File: src/rtl/fetch_stage.sv
// Instruction-fetch stage with blocking I-cache handshake and fetch/decode pipeline register.
// Handles decode stalls, execute redirects, and redirects that land on an outstanding miss.
module fetch_stage #(
    parameter int unsigned           DATA_WIDTH = 32,
    parameter logic [DATA_WIDTH-1:0] RESET_PC   = '0
) (
    input  logic                  clk,
    input  logic                  rst,
    input  logic                  stall_d,
    input  logic                  redirect_e,
    input  logic [DATA_WIDTH-1:0] redirect_pc_e,
    output logic                  imem_req,
    output logic [DATA_WIDTH-1:0] imem_addr,
    input  logic                  imem_ready,
    input  logic [DATA_WIDTH-1:0] imem_rdata,
    output logic [DATA_WIDTH-1:0] instr_d,
    output logic [DATA_WIDTH-1:0] PC_d,
    output logic [DATA_WIDTH-1:0] PCPlus4_d,
    output logic                  valid_d
);

    typedef enum logic [1:0] {
        FETCH = 2'd0,
        WAIT  = 2'd1,
        DRAIN = 2'd2
    } state_t;

    state_t                state, state_n;
    logic [DATA_WIDTH-1:0] pc_f, pc_f_n;
    logic [DATA_WIDTH-1:0] req_addr, req_addr_n;
    logic [DATA_WIDTH-1:0] instr_n, pc_d_n, pcp4_n;
    logic                  valid_n;
    logic [DATA_WIDTH-1:0] pc_f_plus4, req_plus4;

    assign pc_f_plus4 = pc_f + DATA_WIDTH'(4);
    assign req_plus4  = req_addr + DATA_WIDTH'(4);

    // State and pipeline register
    always_ff @(posedge clk) begin
        if (rst) begin
            state     <= FETCH;
            pc_f      <= RESET_PC;
            req_addr  <= RESET_PC;
            instr_d   <= '0;
            PC_d      <= '0;
            PCPlus4_d <= '0;
            valid_d   <= 1'b0;
        end else begin
            state     <= state_n;
            pc_f      <= pc_f_n;
            req_addr  <= req_addr_n;
            instr_d   <= instr_n;
            PC_d      <= pc_d_n;
            PCPlus4_d <= pcp4_n;
            valid_d   <= valid_n;
        end
    end

    // Next-state, next-datapath and cache request
    always_comb begin
        state_n    = state;
        pc_f_n     = pc_f;
        req_addr_n = req_addr;
        instr_n    = instr_d;
        pc_d_n     = PC_d;
        pcp4_n     = PCPlus4_d;
        valid_n    = valid_d;
        imem_req   = 1'b1;
        imem_addr  = (state == FETCH) ? pc_f : req_addr;

        unique case (state)
            FETCH: begin
                if (redirect_e) begin
                    pc_f_n  = redirect_pc_e;
                    valid_n = 1'b0;
                    if (!imem_ready) begin
                        req_addr_n = pc_f;
                        state_n    = DRAIN;
                    end
                end else if (imem_ready) begin
                    if (!stall_d) begin
                        instr_n = imem_rdata;
                        pc_d_n  = pc_f;
                        pcp4_n  = pc_f_plus4;
                        valid_n = 1'b1;
                        pc_f_n  = pc_f_plus4;
                    end
                end else begin
                    req_addr_n = pc_f;
                    state_n    = WAIT;
                    if (!stall_d) begin
                        valid_n = 1'b0;
                    end
                end
            end
            WAIT: begin
                if (redirect_e) begin
                    pc_f_n  = redirect_pc_e;
                    valid_n = 1'b0;
                    state_n = imem_ready ? FETCH : DRAIN;
                end else if (imem_ready) begin
                    state_n = FETCH;
                    if (!stall_d) begin
                        instr_n = imem_rdata;
                        pc_d_n  = req_addr;
                        pcp4_n  = req_plus4;
                        valid_n = 1'b1;
                        pc_f_n  = req_plus4;
                    end else begin
                        pc_f_n  = req_addr;
                    end
                end else if (!stall_d) begin
                    valid_n = 1'b0;
                end
            end
            DRAIN: begin
                // Miss cannot be aborted: wait for it, discard data, latest redirect wins.
                valid_n = 1'b0;
                if (redirect_e) begin
                    pc_f_n = redirect_pc_e;
                end
                if (imem_ready) begin
                    state_n = FETCH;
                end
            end
            default: begin
                state_n = FETCH;
            end
        endcase
    end

endmodule
File: config.mk
export PLATFORM = ihp-sg13g2
export DESIGN_NAME = fetch_stage
export DESIGN_NICKNAME = d
export VERILOG_FILES = /design/src/rtl/fetch_stage.sv
export SDC_FILE = /design/constraint.sdc
export NUM_CORES = 1
export LEC_CHECK = 0
export ABC_AREA = 1
export BUFFER_PORTS_ARGS = -buffer_cell sg13g2_buf_2
export CORE_MARGIN = 18
export CORE_UTILIZATION = 61
export DETAILED_ROUTE_END_ITERATION = 6
export PLACE_DENSITY = 0.84
export SYNTH_ARGS = -nofsm -noshare
export SYNTH_HDL_FRONTEND = slang
export SYNTH_SLANG_ARGS = --single-unit
File: constraint.sdc
create_clock -name clk -period 5.04 [get_ports clk]
set_input_delay 0 -clock clk [delete_from_list [all_inputs] [get_ports clk]]
set_output_delay 0 -clock clk [all_outputs]
set_load 0.02 [all_outputs]
==> results of run 1 <==
repair_timing:
| item | CTS | global route |
|---|---|---|
| endpoints found under the hold margin | 72 | 0 |
| setup endpoints to repair | 0 | 0 |
| hold buffers | 69 | 0 |
| gates resized for setup | 0 | 0 |
registers in the layout (all words and copies together) (netlist names):
register   flops
valid_d        1
pc_f          32
req_addr      32
PCPlus4_d     30
PC_d          32
state          2
instr_d       32
layer usage:
| metal | GRT usage, % | routed length (um) | vias up | share of wire (%) |
|---|---|---|---|---|
| Metal2 | 37.9 | 22700 | 4802 | 51 |
| Metal3 | 20.9 | 18600 | 581 | 41 |
| Metal4 | 1.18 | 3540 | 6 | 7.9 |
| Metal1 | - | - | 4956 | - |
| Metal5 | 0 | 31 | - | 0.069 |
logic make-up after synthesis:
group | Yosys count
XOR/XNOR | 36
AND/OR/NAND/NOR | 290
AO/OA/AOI/OAI | 474
buffers and inverters | 216
flip-flops | 161
other | 1
cells in the final DEF (no fill, tap or decap), types with 2 or more instances in the layout:
master / n
a21oi_1: 217
buf_2: 197
o21ai_1: 193
tiehi: 162
dfrbpq_1: 161
nand2_1: 147
buf_1: 122
inv_1: 108
nor2_1: 71
dlygate4sd3_1: 69
xnor2_1: 35
a221oi_1: 35
buf_8: 33
a22oi_1: 28
nor2b_1: 16
buf_16: 16
nand3_1: 15
nand2b_1: 10
nor3_2: 9
nand4_1: 7
and2_1: 6
nor2_2: 2
nor3_1: 2
nand2_2: 2
nor2b_2: 2
cells in the mapped netlist, types with 6 or more instances:
cell,number,area [um^2]
a21oi_1,217,1970
o21ai_1,193,1750
dfrbpq_1,161,7890
nand2_1,147,1070
inv_1,107,582
buf_1,104,755
nor2_1,71,515
a221oi_1,35,508
xnor2_1,35,508
a22oi_1,28,304
nor2b_1,16,145
nand3_1,15,136
nand2b_1,10,90.7
nor3_2,9,147
nand4_1,7,76.2
and2_1,6,54.4
power groups by stage:
stage | registers [mW] | logic, mW | clock network, mW
6_report | 1.88 | 0.438 | 1.38
5_1_grt | 1.88 | 0.478 | 1.44
4_1_cts | 1.88 | 0.422 | 1.37
3_5_place_dp | 1.89 | 0.385 | 0
3_3_place_gp | 1.89 | 0.378 | 0
2_1_floorplan | 1.89 | 0.245 | 0
how the worst max path moves through the flow:
stage / end / slack, ps / depth (start not counted)
after floorplan: pc_f[31]$_SDFFE_PP0P_ / 2410 / 24
after global placement: pc_f[31]$_SDFFE_PP0P_ / 1820 / 23
after detailed placement: pc_f[31]$_SDFFE_PP0P_ / 1670 / 23
after CTS: pc_f[31]$_SDFFE_PP0P_ / 1650 / 23
after global routing: pc_f[31]$_SDFFE_PP0P_ / 1160 / 23
final: pc_f[31]$_SDFFE_PP0P_ / 1520 / 23
critical path, stage by stage (launching register included):
cell	delay (ps)
dfrbpq_1	220
nand3_1	160
nor2_1	170
nand2_1	140
nor2_1	150
nand2_1	150
nor3_2	140
nand2_1	110
nor2_1	120
nand2_1	120
nor2_1	120
nand2_1	120
nor2_2	100
nand3_1	190
nor3_2	180
nand4_1	300
nor3_2	310
nand3_1	200
nand2_1	80
nand3_1	80
nand2_1	50
nand2_1	50
nor2b_2	90
nor2b_2	40
area by class of cell:
type	instances	area share, %
Sequential cell	161	35.3
Multi-Input combinational cell	800	33.1
Timing Repair Buffer	388	17.0
Clock buffer	49	6.73
Tie cell	162	5.26
Inverter	107	2.61
Clock inverter	1	0.0244
==> out/metrics.yaml, run 1 <==
row_count: 43
regArea_mm2: 0.00789
area_growth_pct: 33.7
placed_area_mm2: 0.0197
ys_seq_area_share_pct: 47.2
clkTransAtPathRegs_ps: 30
fmax_mhz: 284
multi_input_area_mm2: 0.00740
synth-compound-area-share_pct: 27.2
fin_cells: 1668
seq_power_share_pct: 50.8
wl_per_cell_um: 26.9
period_needed_ps: 3520
finClkSkew_ps: 5.41
drt_first_pass_iters: 5
timing.rr.start: "req_addr[4]$_SDFFE_PP0P_"
drv_fanout: 1
place_inst: 1549
critPathKind: "reg2reg"
holdPathEnd: "pc_f[29]$_SDFFE_PP0P_"
dieArea_mm2: 0.0406
cp-end-kind: "flop"
clkSinkCount: 161
via_count: 10300
grt.total_usage_pct: 14.5
cts_setup_buffers: 0
post-route-period-util_pct: 69.9
synth_flop_cell: "dfrbpq_1"
synthesis.area_mm2: 0.0167
max_cap_violations: 0
core_mm2: 0.0268
crit_fanout: 7
die_y_um: 202
grt_max_degree: 17
slew_viol_final: 0
timing.final.hold_violations: 0
synth_xor_area_share_pct: 3.13
drt_iter0_markers: 802
power_density_mw_per_mm2: 166
finalInstanceArea_mm2: 0.0224
cp.arrival_ps: 3770
ys.warnings.count: 1
cts_buffers: 49
totalNegativeSetupSlack_ps: 0
fin_nets: 1738
layout-drive-gt1-share_pct: 15.7
reg2reg_depth: 23
tapCellCount: 0
drt-total-wl_um: 44900
fin_ws_ps: 1520
post-dp-hpwl_um: 31300
fillers: 999
cts_buffer_depth: 3
cp.required_ps: 5290
grt_pass1_wl_um: 68000
grt_pass1_vias: 9912
antenna_found_initial: 0
power.share.clock_pct: 37.4
p_leak_nw: 458
syn-instance-count: 1178
io_pins: 199
worst_pin_slew_ps: 427
synthSimpleGateAreaFrac_pct: 13.9
start_util_pct: 62.3
maxSlewHeadroom_pct: 83.0
run_status: "finished with violations"
ys_ff_latch: 161
startpoint: "req_addr[4]$_SDFFE_PP0P_"
p_switching_mw: 0.768
drtAntennaViolNets: 0
hp-class: "in2reg"
rsz0062_at_grt: "no"
setup_violations: 0
post-place-ws_ps: 1670
htreeDepth: 5
switching_share_pct: 20.7
p_int_mw: 2.93
clock_latency_ps: 370
dieWidth_um: 202
place_congestion: 0.500
viasPerCell: 6.20
syn_avg_cell_area_um2: 14.2
min_from: "stall_d"
synth.distinct_cells: 27
ctsRootBufferMaster: "buf_8"
utilization_pct: 83.3
drc: 0
cts_tree: "built"
min_path_cells: 6
r2r_end: "pc_f[31]$_SDFFE_PP0P_"
power.total_mw: 3.70
startpoint_type: "flop"
irDropWorstVdd_mv: 5.17
diodes: 0
whs_ps: 116
pwr-share-comb_pct: 11.8
grt.overflow.total: 0
r2r_slack_ps: 1520
violations: "max-fanout violations"
muxShareOfSynthArea_pct: 0
io_buffers: 197
synth_comb_area_leader: "compound AO/OA/AOI/OAI gates"
Power figures use the tool's default switching activity.
==> run 2, diff against run 1 <==
--- a/config.mk
+++ b/config.mk
@@ -8,9 +8,9 @@
 export ABC_AREA = 1
 export BUFFER_PORTS_ARGS = -buffer_cell sg13g2_buf_2
 export CORE_MARGIN = 18
-export CORE_UTILIZATION = 61
+export CORE_UTILIZATION = 51
 export DETAILED_ROUTE_END_ITERATION = 6
-export PLACE_DENSITY = 0.84
+export PLACE_DENSITY = 0.75
 export SYNTH_ARGS = -nofsm -noshare
 export SYNTH_HDL_FRONTEND = slang
 export SYNTH_SLANG_ARGS = --single-unit
==> constraint.sdc (replaced) <==
create_clock -name clk -period 2.8 [get_ports clk]
set_input_delay 0 -clock clk [delete_from_list [all_inputs] [get_ports clk]]
set_output_delay 0 -clock clk [all_outputs]
set_load 0.02 [all_outputs]
==> run 2 against run 1 <==
The flow still finishes with violations (max-fanout violations). Sequential power up 80%. Largest power group unchanged. Clock skew about the same. First-iteration DRC count down 3.6%. Global-route usage decreased by 2.7 points. Setup slack got worse by 1400 ps. Register-to-register slack got worse by 1400 ps. Largest cell class unchanged. Clock-buffer cell count unchanged. Routed wire length fell by 4.1%.
==> out/metrics.yaml, run 2 (synthesis gave the netlist of run 1 again) <==
antenna_found_initial: 0  # unchanged
rsz0062_at_grt: "yes"
clock_latency_ps: 370  # about the same
period_needed_ps: 2650  # -873 ps
startpoint_type: "flop"
clkSinkCount: 161  # unchanged
grt.total_usage_pct: 11.8  # -2.7 points
drv_fanout: 1  # unchanged
place_congestion: 0.558  # +12%
slowest_stage: "dfrbpq_1"
io_buffers: 197  # unchanged
critPathKind: "reg2reg"
cpPeakStageDelay_ps: 180  # -130 ps
io_pins: 199  # unchanged
crit_buf_inv: 2  # +2
dieArea_mm2: 0.0471  # +16%
drt_iter0_markers: 773  # -3.6%
crit_family: "simple AND/OR/NAND/NOR gates"
grt.overflow.total: 0  # unchanged
max_cap_violations: 0  # unchanged
drt-total-wl_um: 43000  # -4.1%
dieWidth_um: 217  # +7.7%
cp.required_ps: 3050  # -2240 ps
row_count: 47  # +9.3%
cp.depth: 24  # +4.3%
diodes: 0  # unchanged
cts_tree: "built"
fmax_mhz: 377  # +33%
fin_nets: 1772  # +2.0%
timing.final.hold_violations: 0  # unchanged
power.total_mw: 6.63  # +79%
slew_viol_final: 0  # unchanged
die_y_um: 217  # +7.7%
layout-drive-gt1-share_pct: 16.6  # +0.86 points
finalInstanceArea_mm2: 0.0226  # +1.3%
post-dp-hpwl_um: 31900  # +2.0%
htreeDepth: 5  # unchanged
grt_pass1_wl_um: 66200  # -2.6%
tapCellCount: 0  # unchanged
cts_buffer_depth: 3  # unchanged
irDropWorstVdd_mv: 5.05  # -2.4%
cp-end-kind: "flop"
maxSlewHeadroom_pct: 81.3  # -1.7 points
via_count: 10000  # -2.9%
utilization_pct: 70.6  # -13 points
drtAntennaViolNets: 0  # unchanged
finClkSkew_ps: 5.38  # -0.0276 ps
layout_common_cells: "a21oi_1, buf_2, o21ai_1, tiehi, dfrbpq_1"
start_util_pct: 52.1  # -10 points
reg2reg_depth: 24  # +4.3%
viasPerCell: 5.90  # -4.8%
p_leak_nw: 736  # +61%
grt_pass1_vias: 9852  # -0.61%
crit_fanout: 7  # unchanged
setup_violations: 0  # unchanged
run_status: "finished with violations"
hp-class: "in2reg"
power_density_mw_per_mm2: 293  # +77%
cts_buffers: 49  # unchanged
worst_pin_slew_ps: 469  # +42.3 ps
grt_max_degree: 17  # unchanged
placed_area_mm2: 0.0199  # +0.75%
final_common_cell: "a21oi_1"
violations: "max-fanout violations"
drc: 0  # unchanged
ctsRootBufferMaster: "buf_8"
wl_per_cell_um: 25.3  # -6.0%
core_mm2: 0.0321  # +19%
clkTransAtPathRegs_ps: 30  # about the same
cp.arrival_ps: 2900  # -870 ps
post-route-period-util_pct: 94.6  # +25 points
drt_first_pass_iters: 5  # unchanged
path_cells: "nand3_1, nor2_2, nand2_2, nor2_2, nand2_2, nor3_2, nand2_2, nor2_2, nand2_2, nor2_2, nand2_2, nor2_2, nand3_1, nor3_2, nand4_1, buf_2, nor3_2, buf_8, nand2_1, o21ai_1, nand3_1, nand2_1, a21oi_1, nor2_1"
area_growth_pct: 35.4
min_path_cells: 5  # -1
## run 2: cell types whose count changed in the layout (fill, tap and decap cells not counted)
cell,before,now
dfrbpq_1,161,158
inv_1,108,107
nand2_1,147,141
nor2_2,2,6
buf_2,197,202
buf_1,122,153
buf_8,33,34
dlygate4sd3_1,69,66
dfrbpq_2,0,3
inv_2,0,1
nand2_2,2,8
nor2_1,71,67
## run 2: layout make-up
| class | count | area, um^2 |
|---|---|---|
| clock buffer | 49 | 1500 |
| clock inverter | 1 | 5.44 |
| fill | 1545 | 9420 |
| inverter | 107 | 584 |
| multi-input combinational | 800 | 7440 |
| sequential | 161 | 7890 |
| tie | 162 | 1180 |
| timing repair buffer | 422 | 4040 |
## run 2: per-layer routing
metal	wire length (um)	global-route usage, %
Metal2	21500	29.6
Metal4	2360	0.354
Metal3	19200	18.7
Metal5	16	0
## run 2: worst paths after layout
check | slack [ps] | from | to
worst max register to register | 150 | req_addr[3]$_SDFFE_PP0P_ | pc_f[29]$_SDFFE_PP0P_
worst min register to register | 290 | instr_d[2]$_SDFFE_PP0P_ | instr_d[2]$_SDFFE_PP0P_
worst min-delay path | 40 | redirect_e | pc_f[9]$_SDFFE_PP0P_
worst max-delay path | 150 | req_addr[3]$_SDFFE_PP0P_ | pc_f[29]$_SDFFE_PP0P_
## run 2: stage by stage
stage	setup slack, ps	cells	TNS [ps]	hold slack, ps
final	150	1702	0	37.4
after CTS	10.4	1689	0	4.82
after global routing	-55.5	1702	-164	24.0
after floorplan	166	1339	0	60.7
after global placement	15.6	1569	0	157
after detailed placement	-34.2	1569	-74.4	161
## run 2: power breakdown
group          switching (mW)  internal (mW)  total, mW
combinational           0.487          0.295      0.782
clock                   0.767           1.69       2.46
sequential             0.0867           3.30       3.38
total                    1.34           5.28       6.63
## run 2: worst reg2reg max path, stage delays in order, from the launching register on
cell	delay, ps
dfrbpq_1	180
nand3_1	120
nor2_2	90
nand2_2	80
nor2_2	90
nand2_2	70
nor3_2	90
nand2_2	80
nor2_2	80
nand2_2	70
nor2_2	90
nand2_2	80
nor2_2	90
nand3_1	120
nor3_2	170
nand4_1	130
buf_2	120
nor3_2	130
buf_8	110
nand2_1	70
o21ai_1	140
nand3_1	110
nand2_1	70
a21oi_1	70
nor2_1	60
## run 2: repair_timing
| item | in CTS | in global routing |
|---|---|---|
| setup buffers | 4 | 13 |
| resized for setup | 0 | 15 |
| hold endpoints to repair | 75 | 0 |
| pin swaps | 1 | 14 |
| endpoints found under the setup margin | 5 | 15 |
| hold buffers | 66 | 0 |
==> run 3, diff against run 2 <==
--- a/config.mk
+++ b/config.mk
@@ -7,8 +7,11 @@
 export LEC_CHECK = 0
 export ABC_AREA = 1
 export BUFFER_PORTS_ARGS = -buffer_cell sg13g2_buf_2
+export CELL_PAD_IN_SITES_DETAIL_PLACEMENT = 1
+export CELL_PAD_IN_SITES_GLOBAL_PLACEMENT = 2
+export CORE_ASPECT_RATIO = 1.4
 export CORE_MARGIN = 18
-export CORE_UTILIZATION = 51
+export CORE_UTILIZATION = 32
 export DETAILED_ROUTE_END_ITERATION = 6
 export PLACE_DENSITY = 0.75
 export SYNTH_ARGS = -nofsm -noshare
==> run 3 against run 2 <==
The flow still finishes with violations (max-fanout violations). Critical path type unchanged. Final cell count up 0.35%. Largest power group unchanged. Utilization fell by 27 points. Critical path depth shrank 4.
==> out/metrics.yaml, run 3 (synthesis gave the netlist of run 1 again) <==
min_from: "stall_d"
grt_pass1_vias: 10200  # +3.2%
ctsRootBufferMaster: "buf_8"
totalNegativeSetupSlack_ps: 0  # unchanged
slew_viol_final: 0  # unchanged
r2r_end: "pc_f[30]$_SDFFE_PP0P_"
row_count: 71  # +51%
power_density_mw_per_mm2: 294  # +0.56%
drt_first_pass_iters: 5  # unchanged
cts_tree: "built"
irDropWorstVdd_mv: 8.18  # +62%
htreeDepth: 5  # unchanged
finalInstanceArea_mm2: 0.0227  # +0.37%
crit_buf_inv: 4  # +2
maxSlewHeadroom_pct: 81.9  # +0.64 points
grt_pass1_wl_um: 73200  # +11%
cp_common_cell: "nor3_2"
grt_max_degree: 17  # unchanged
dieWidth_um: 229  # +5.6%
grt.total_usage_pct: 9.11  # -2.7 points
violations: "max-fanout violations"
tapCellCount: 0  # unchanged
post-route-period-util_pct: 93.1  # -1.5 points
cp-end-kind: "flop"
viasPerCell: 5.65  # -4.2%
wl_per_cell_um: 28.5  # +13%
finClkSkew_ps: 6.55  # +1.16 ps
final_common_cell: "a21oi_1"
timing.final.hold_violations: 0  # unchanged
cp.depth: 20  # -17%
core_mm2: 0.0517  # +61%
crit_family: "simple AND/OR/NAND/NOR gates"
area_growth_pct: 35.9
io_buffers: 197  # unchanged
r2r_slack_ps: 190  # +40 ps
clkSinkCount: 161  # unchanged
cts_buffer_depth: 3  # unchanged
drtAntennaViolNets: 0  # unchanged
fmax_mhz: 384  # +1.6%
cp.arrival_ps: 2870  # -30 ps
hp-class: "in2reg"
die_y_um: 306  # +41%
diodes: 0  # unchanged
place_congestion: 0.493  # -12%
dieArea_mm2: 0.0702  # +49%
worst_pin_slew_ps: 453  # -16.0 ps
holdPathEnd: "PCPlus4_d[11]$_SDFFE_PP0P_"
cp.required_ps: 3060  # about the same
cts_buffers: 49  # unchanged
drc: 0  # unchanged
grt.overflow.total: 0  # unchanged
layout-drive-gt1-share_pct: 16.9  # +0.35 points
via_count: 9658  # -3.9%
min_path_cells: 6  # +1
io_pins: 199  # unchanged
max_cap_violations: 0  # unchanged
timing.rr.start: "pc_f[3]$_SDFFE_PP0P_"
startpoint_type: "flop"
fin_nets: 1778  # +0.34%
clock_latency_ps: 380  # about the same
drt_iter0_markers: 437  # -43%
placed_area_mm2: 0.0199  # +0.19%
clkTransAtPathRegs_ps: 30  # about the same
critPathKind: "reg2reg"
cpPeakStageDelay_ps: 190  # about the same
period_needed_ps: 2610  # -42.6 ps
crit_fanout: 4  # -3
path_cells: "nand2_2, nor3_2, nand4_1, nor3_2, nand4_1, buf_2, nor3_2, nand4_1, buf_2, nor3_2, nand4_1, buf_2, nor3_2, nand3_1, nor3_2, buf_8, xnor2_1, o21ai_1, nor2_2, nor2_2"
p_leak_nw: 1780  # +140%
slowest_stage: "dfrbpq_2"
antenna_found_initial: 0  # unchanged
rsz0062_at_grt: "yes"
run_status: "finished with violations"
drt-total-wl_um: 48800  # +13%
drv_fanout: 1  # unchanged
layout_common_cells: "a21oi_1, buf_2, o21ai_1, tiehi, dfrbpq_1"
start_util_pct: 32.4  # -20 points
setup_violations: 0  # unchanged
post-dp-hpwl_um: 37800  # +18%
reg2reg_depth: 20  # -17%
## run 3: how the worst max path moves through the flow
stage,start,end,slack (ps)
after floorplan,req_addr[2]$_SDFFE_PP0P_,pc_f[31]$_SDFFE_PP0P_,170
after CTS,req_addr[2]$_SDFFE_PP0P_,pc_f[30]$_SDFFE_PP0P_,20
after detailed placement,req_addr[2]$_SDFFE_PP0P_,pc_f[30]$_SDFFE_PP0P_,-100
final,pc_f[3]$_SDFFE_PP0P_,pc_f[30]$_SDFFE_PP0P_,190
after global placement,req_addr[4]$_SDFFE_PP0P_,pc_f[30]$_SDFFE_PP0P_,-40
after global routing,pc_f[3]$_SDFFE_PP0P_,pc_f[30]$_SDFFE_PP0P_,-50
## run 3: repair_timing
| action | in CTS | in global routing |
|---|---|---|
| setup buffers | 2 | 15 |
| setup endpoints to repair | 11 | 18 |
| pin swaps | 2 | 17 |
| hold endpoints to repair | 66 | 0 |
| hold buffers | 67 | 0 |
| resized for setup | 2 | 17 |
## run 3: through the flow
step	std cells	worst slack [ps]	utilization [%]	total power [mW]	hold WS (ps)
2_1_floorplan	1339	166	-	3.84	60.7
3_3_place_gp	1574	-43.0	38.5	4.13	162
3_5_place_dp	1574	-96.1	38.5	4.14	164
4_1_cts	1693	22.5	43.6	6.72	108
5_1_grt	1708	-53.8	44.0	6.95	143
6_report	1708	193	44.0	6.69	149
## run 3: area by class of cell
| class | count | area (um^2) |
|---|---|---|
| fill | 3745 | 28900 |
| inverter | 107 | 586 |
| clock inverter | 1 | 5.44 |
| sequential | 161 | 7890 |
| multi-input combinational | 800 | 7440 |
| clock buffer | 49 | 1500 |
| timing repair buffer | 428 | 4120 |
| tie | 162 | 1180 |
## run 3: worst register-to-register path: cells and delay by family (launching register included)
| family | cells | stage delay [ps] |
|---|---|---|
| AND/OR/NAND/NOR | 14 | 1670 |
| buffers and inverters | 4 | 460 |
| flip-flops | 1 | 190 |
| AO/OA/AOI/OAI | 1 | 130 |
| XOR/XNOR | 1 | 80 |
## run 3: where the power goes
part,internal (mW),switching (mW)
Sequential,3.29,0.0862
Combinational,0.296,0.500
Clock,1.70,0.814
Total,5.29,1.40
## run 3: per-layer routing
metal	up-vias	global-route usage [%]	wire length [um]
Metal5	-	0	23
Metal4	4	0	1470
Metal3	166	14.2	21100
Metal2	4451	23.1	26100
Metal1	5037	-	-
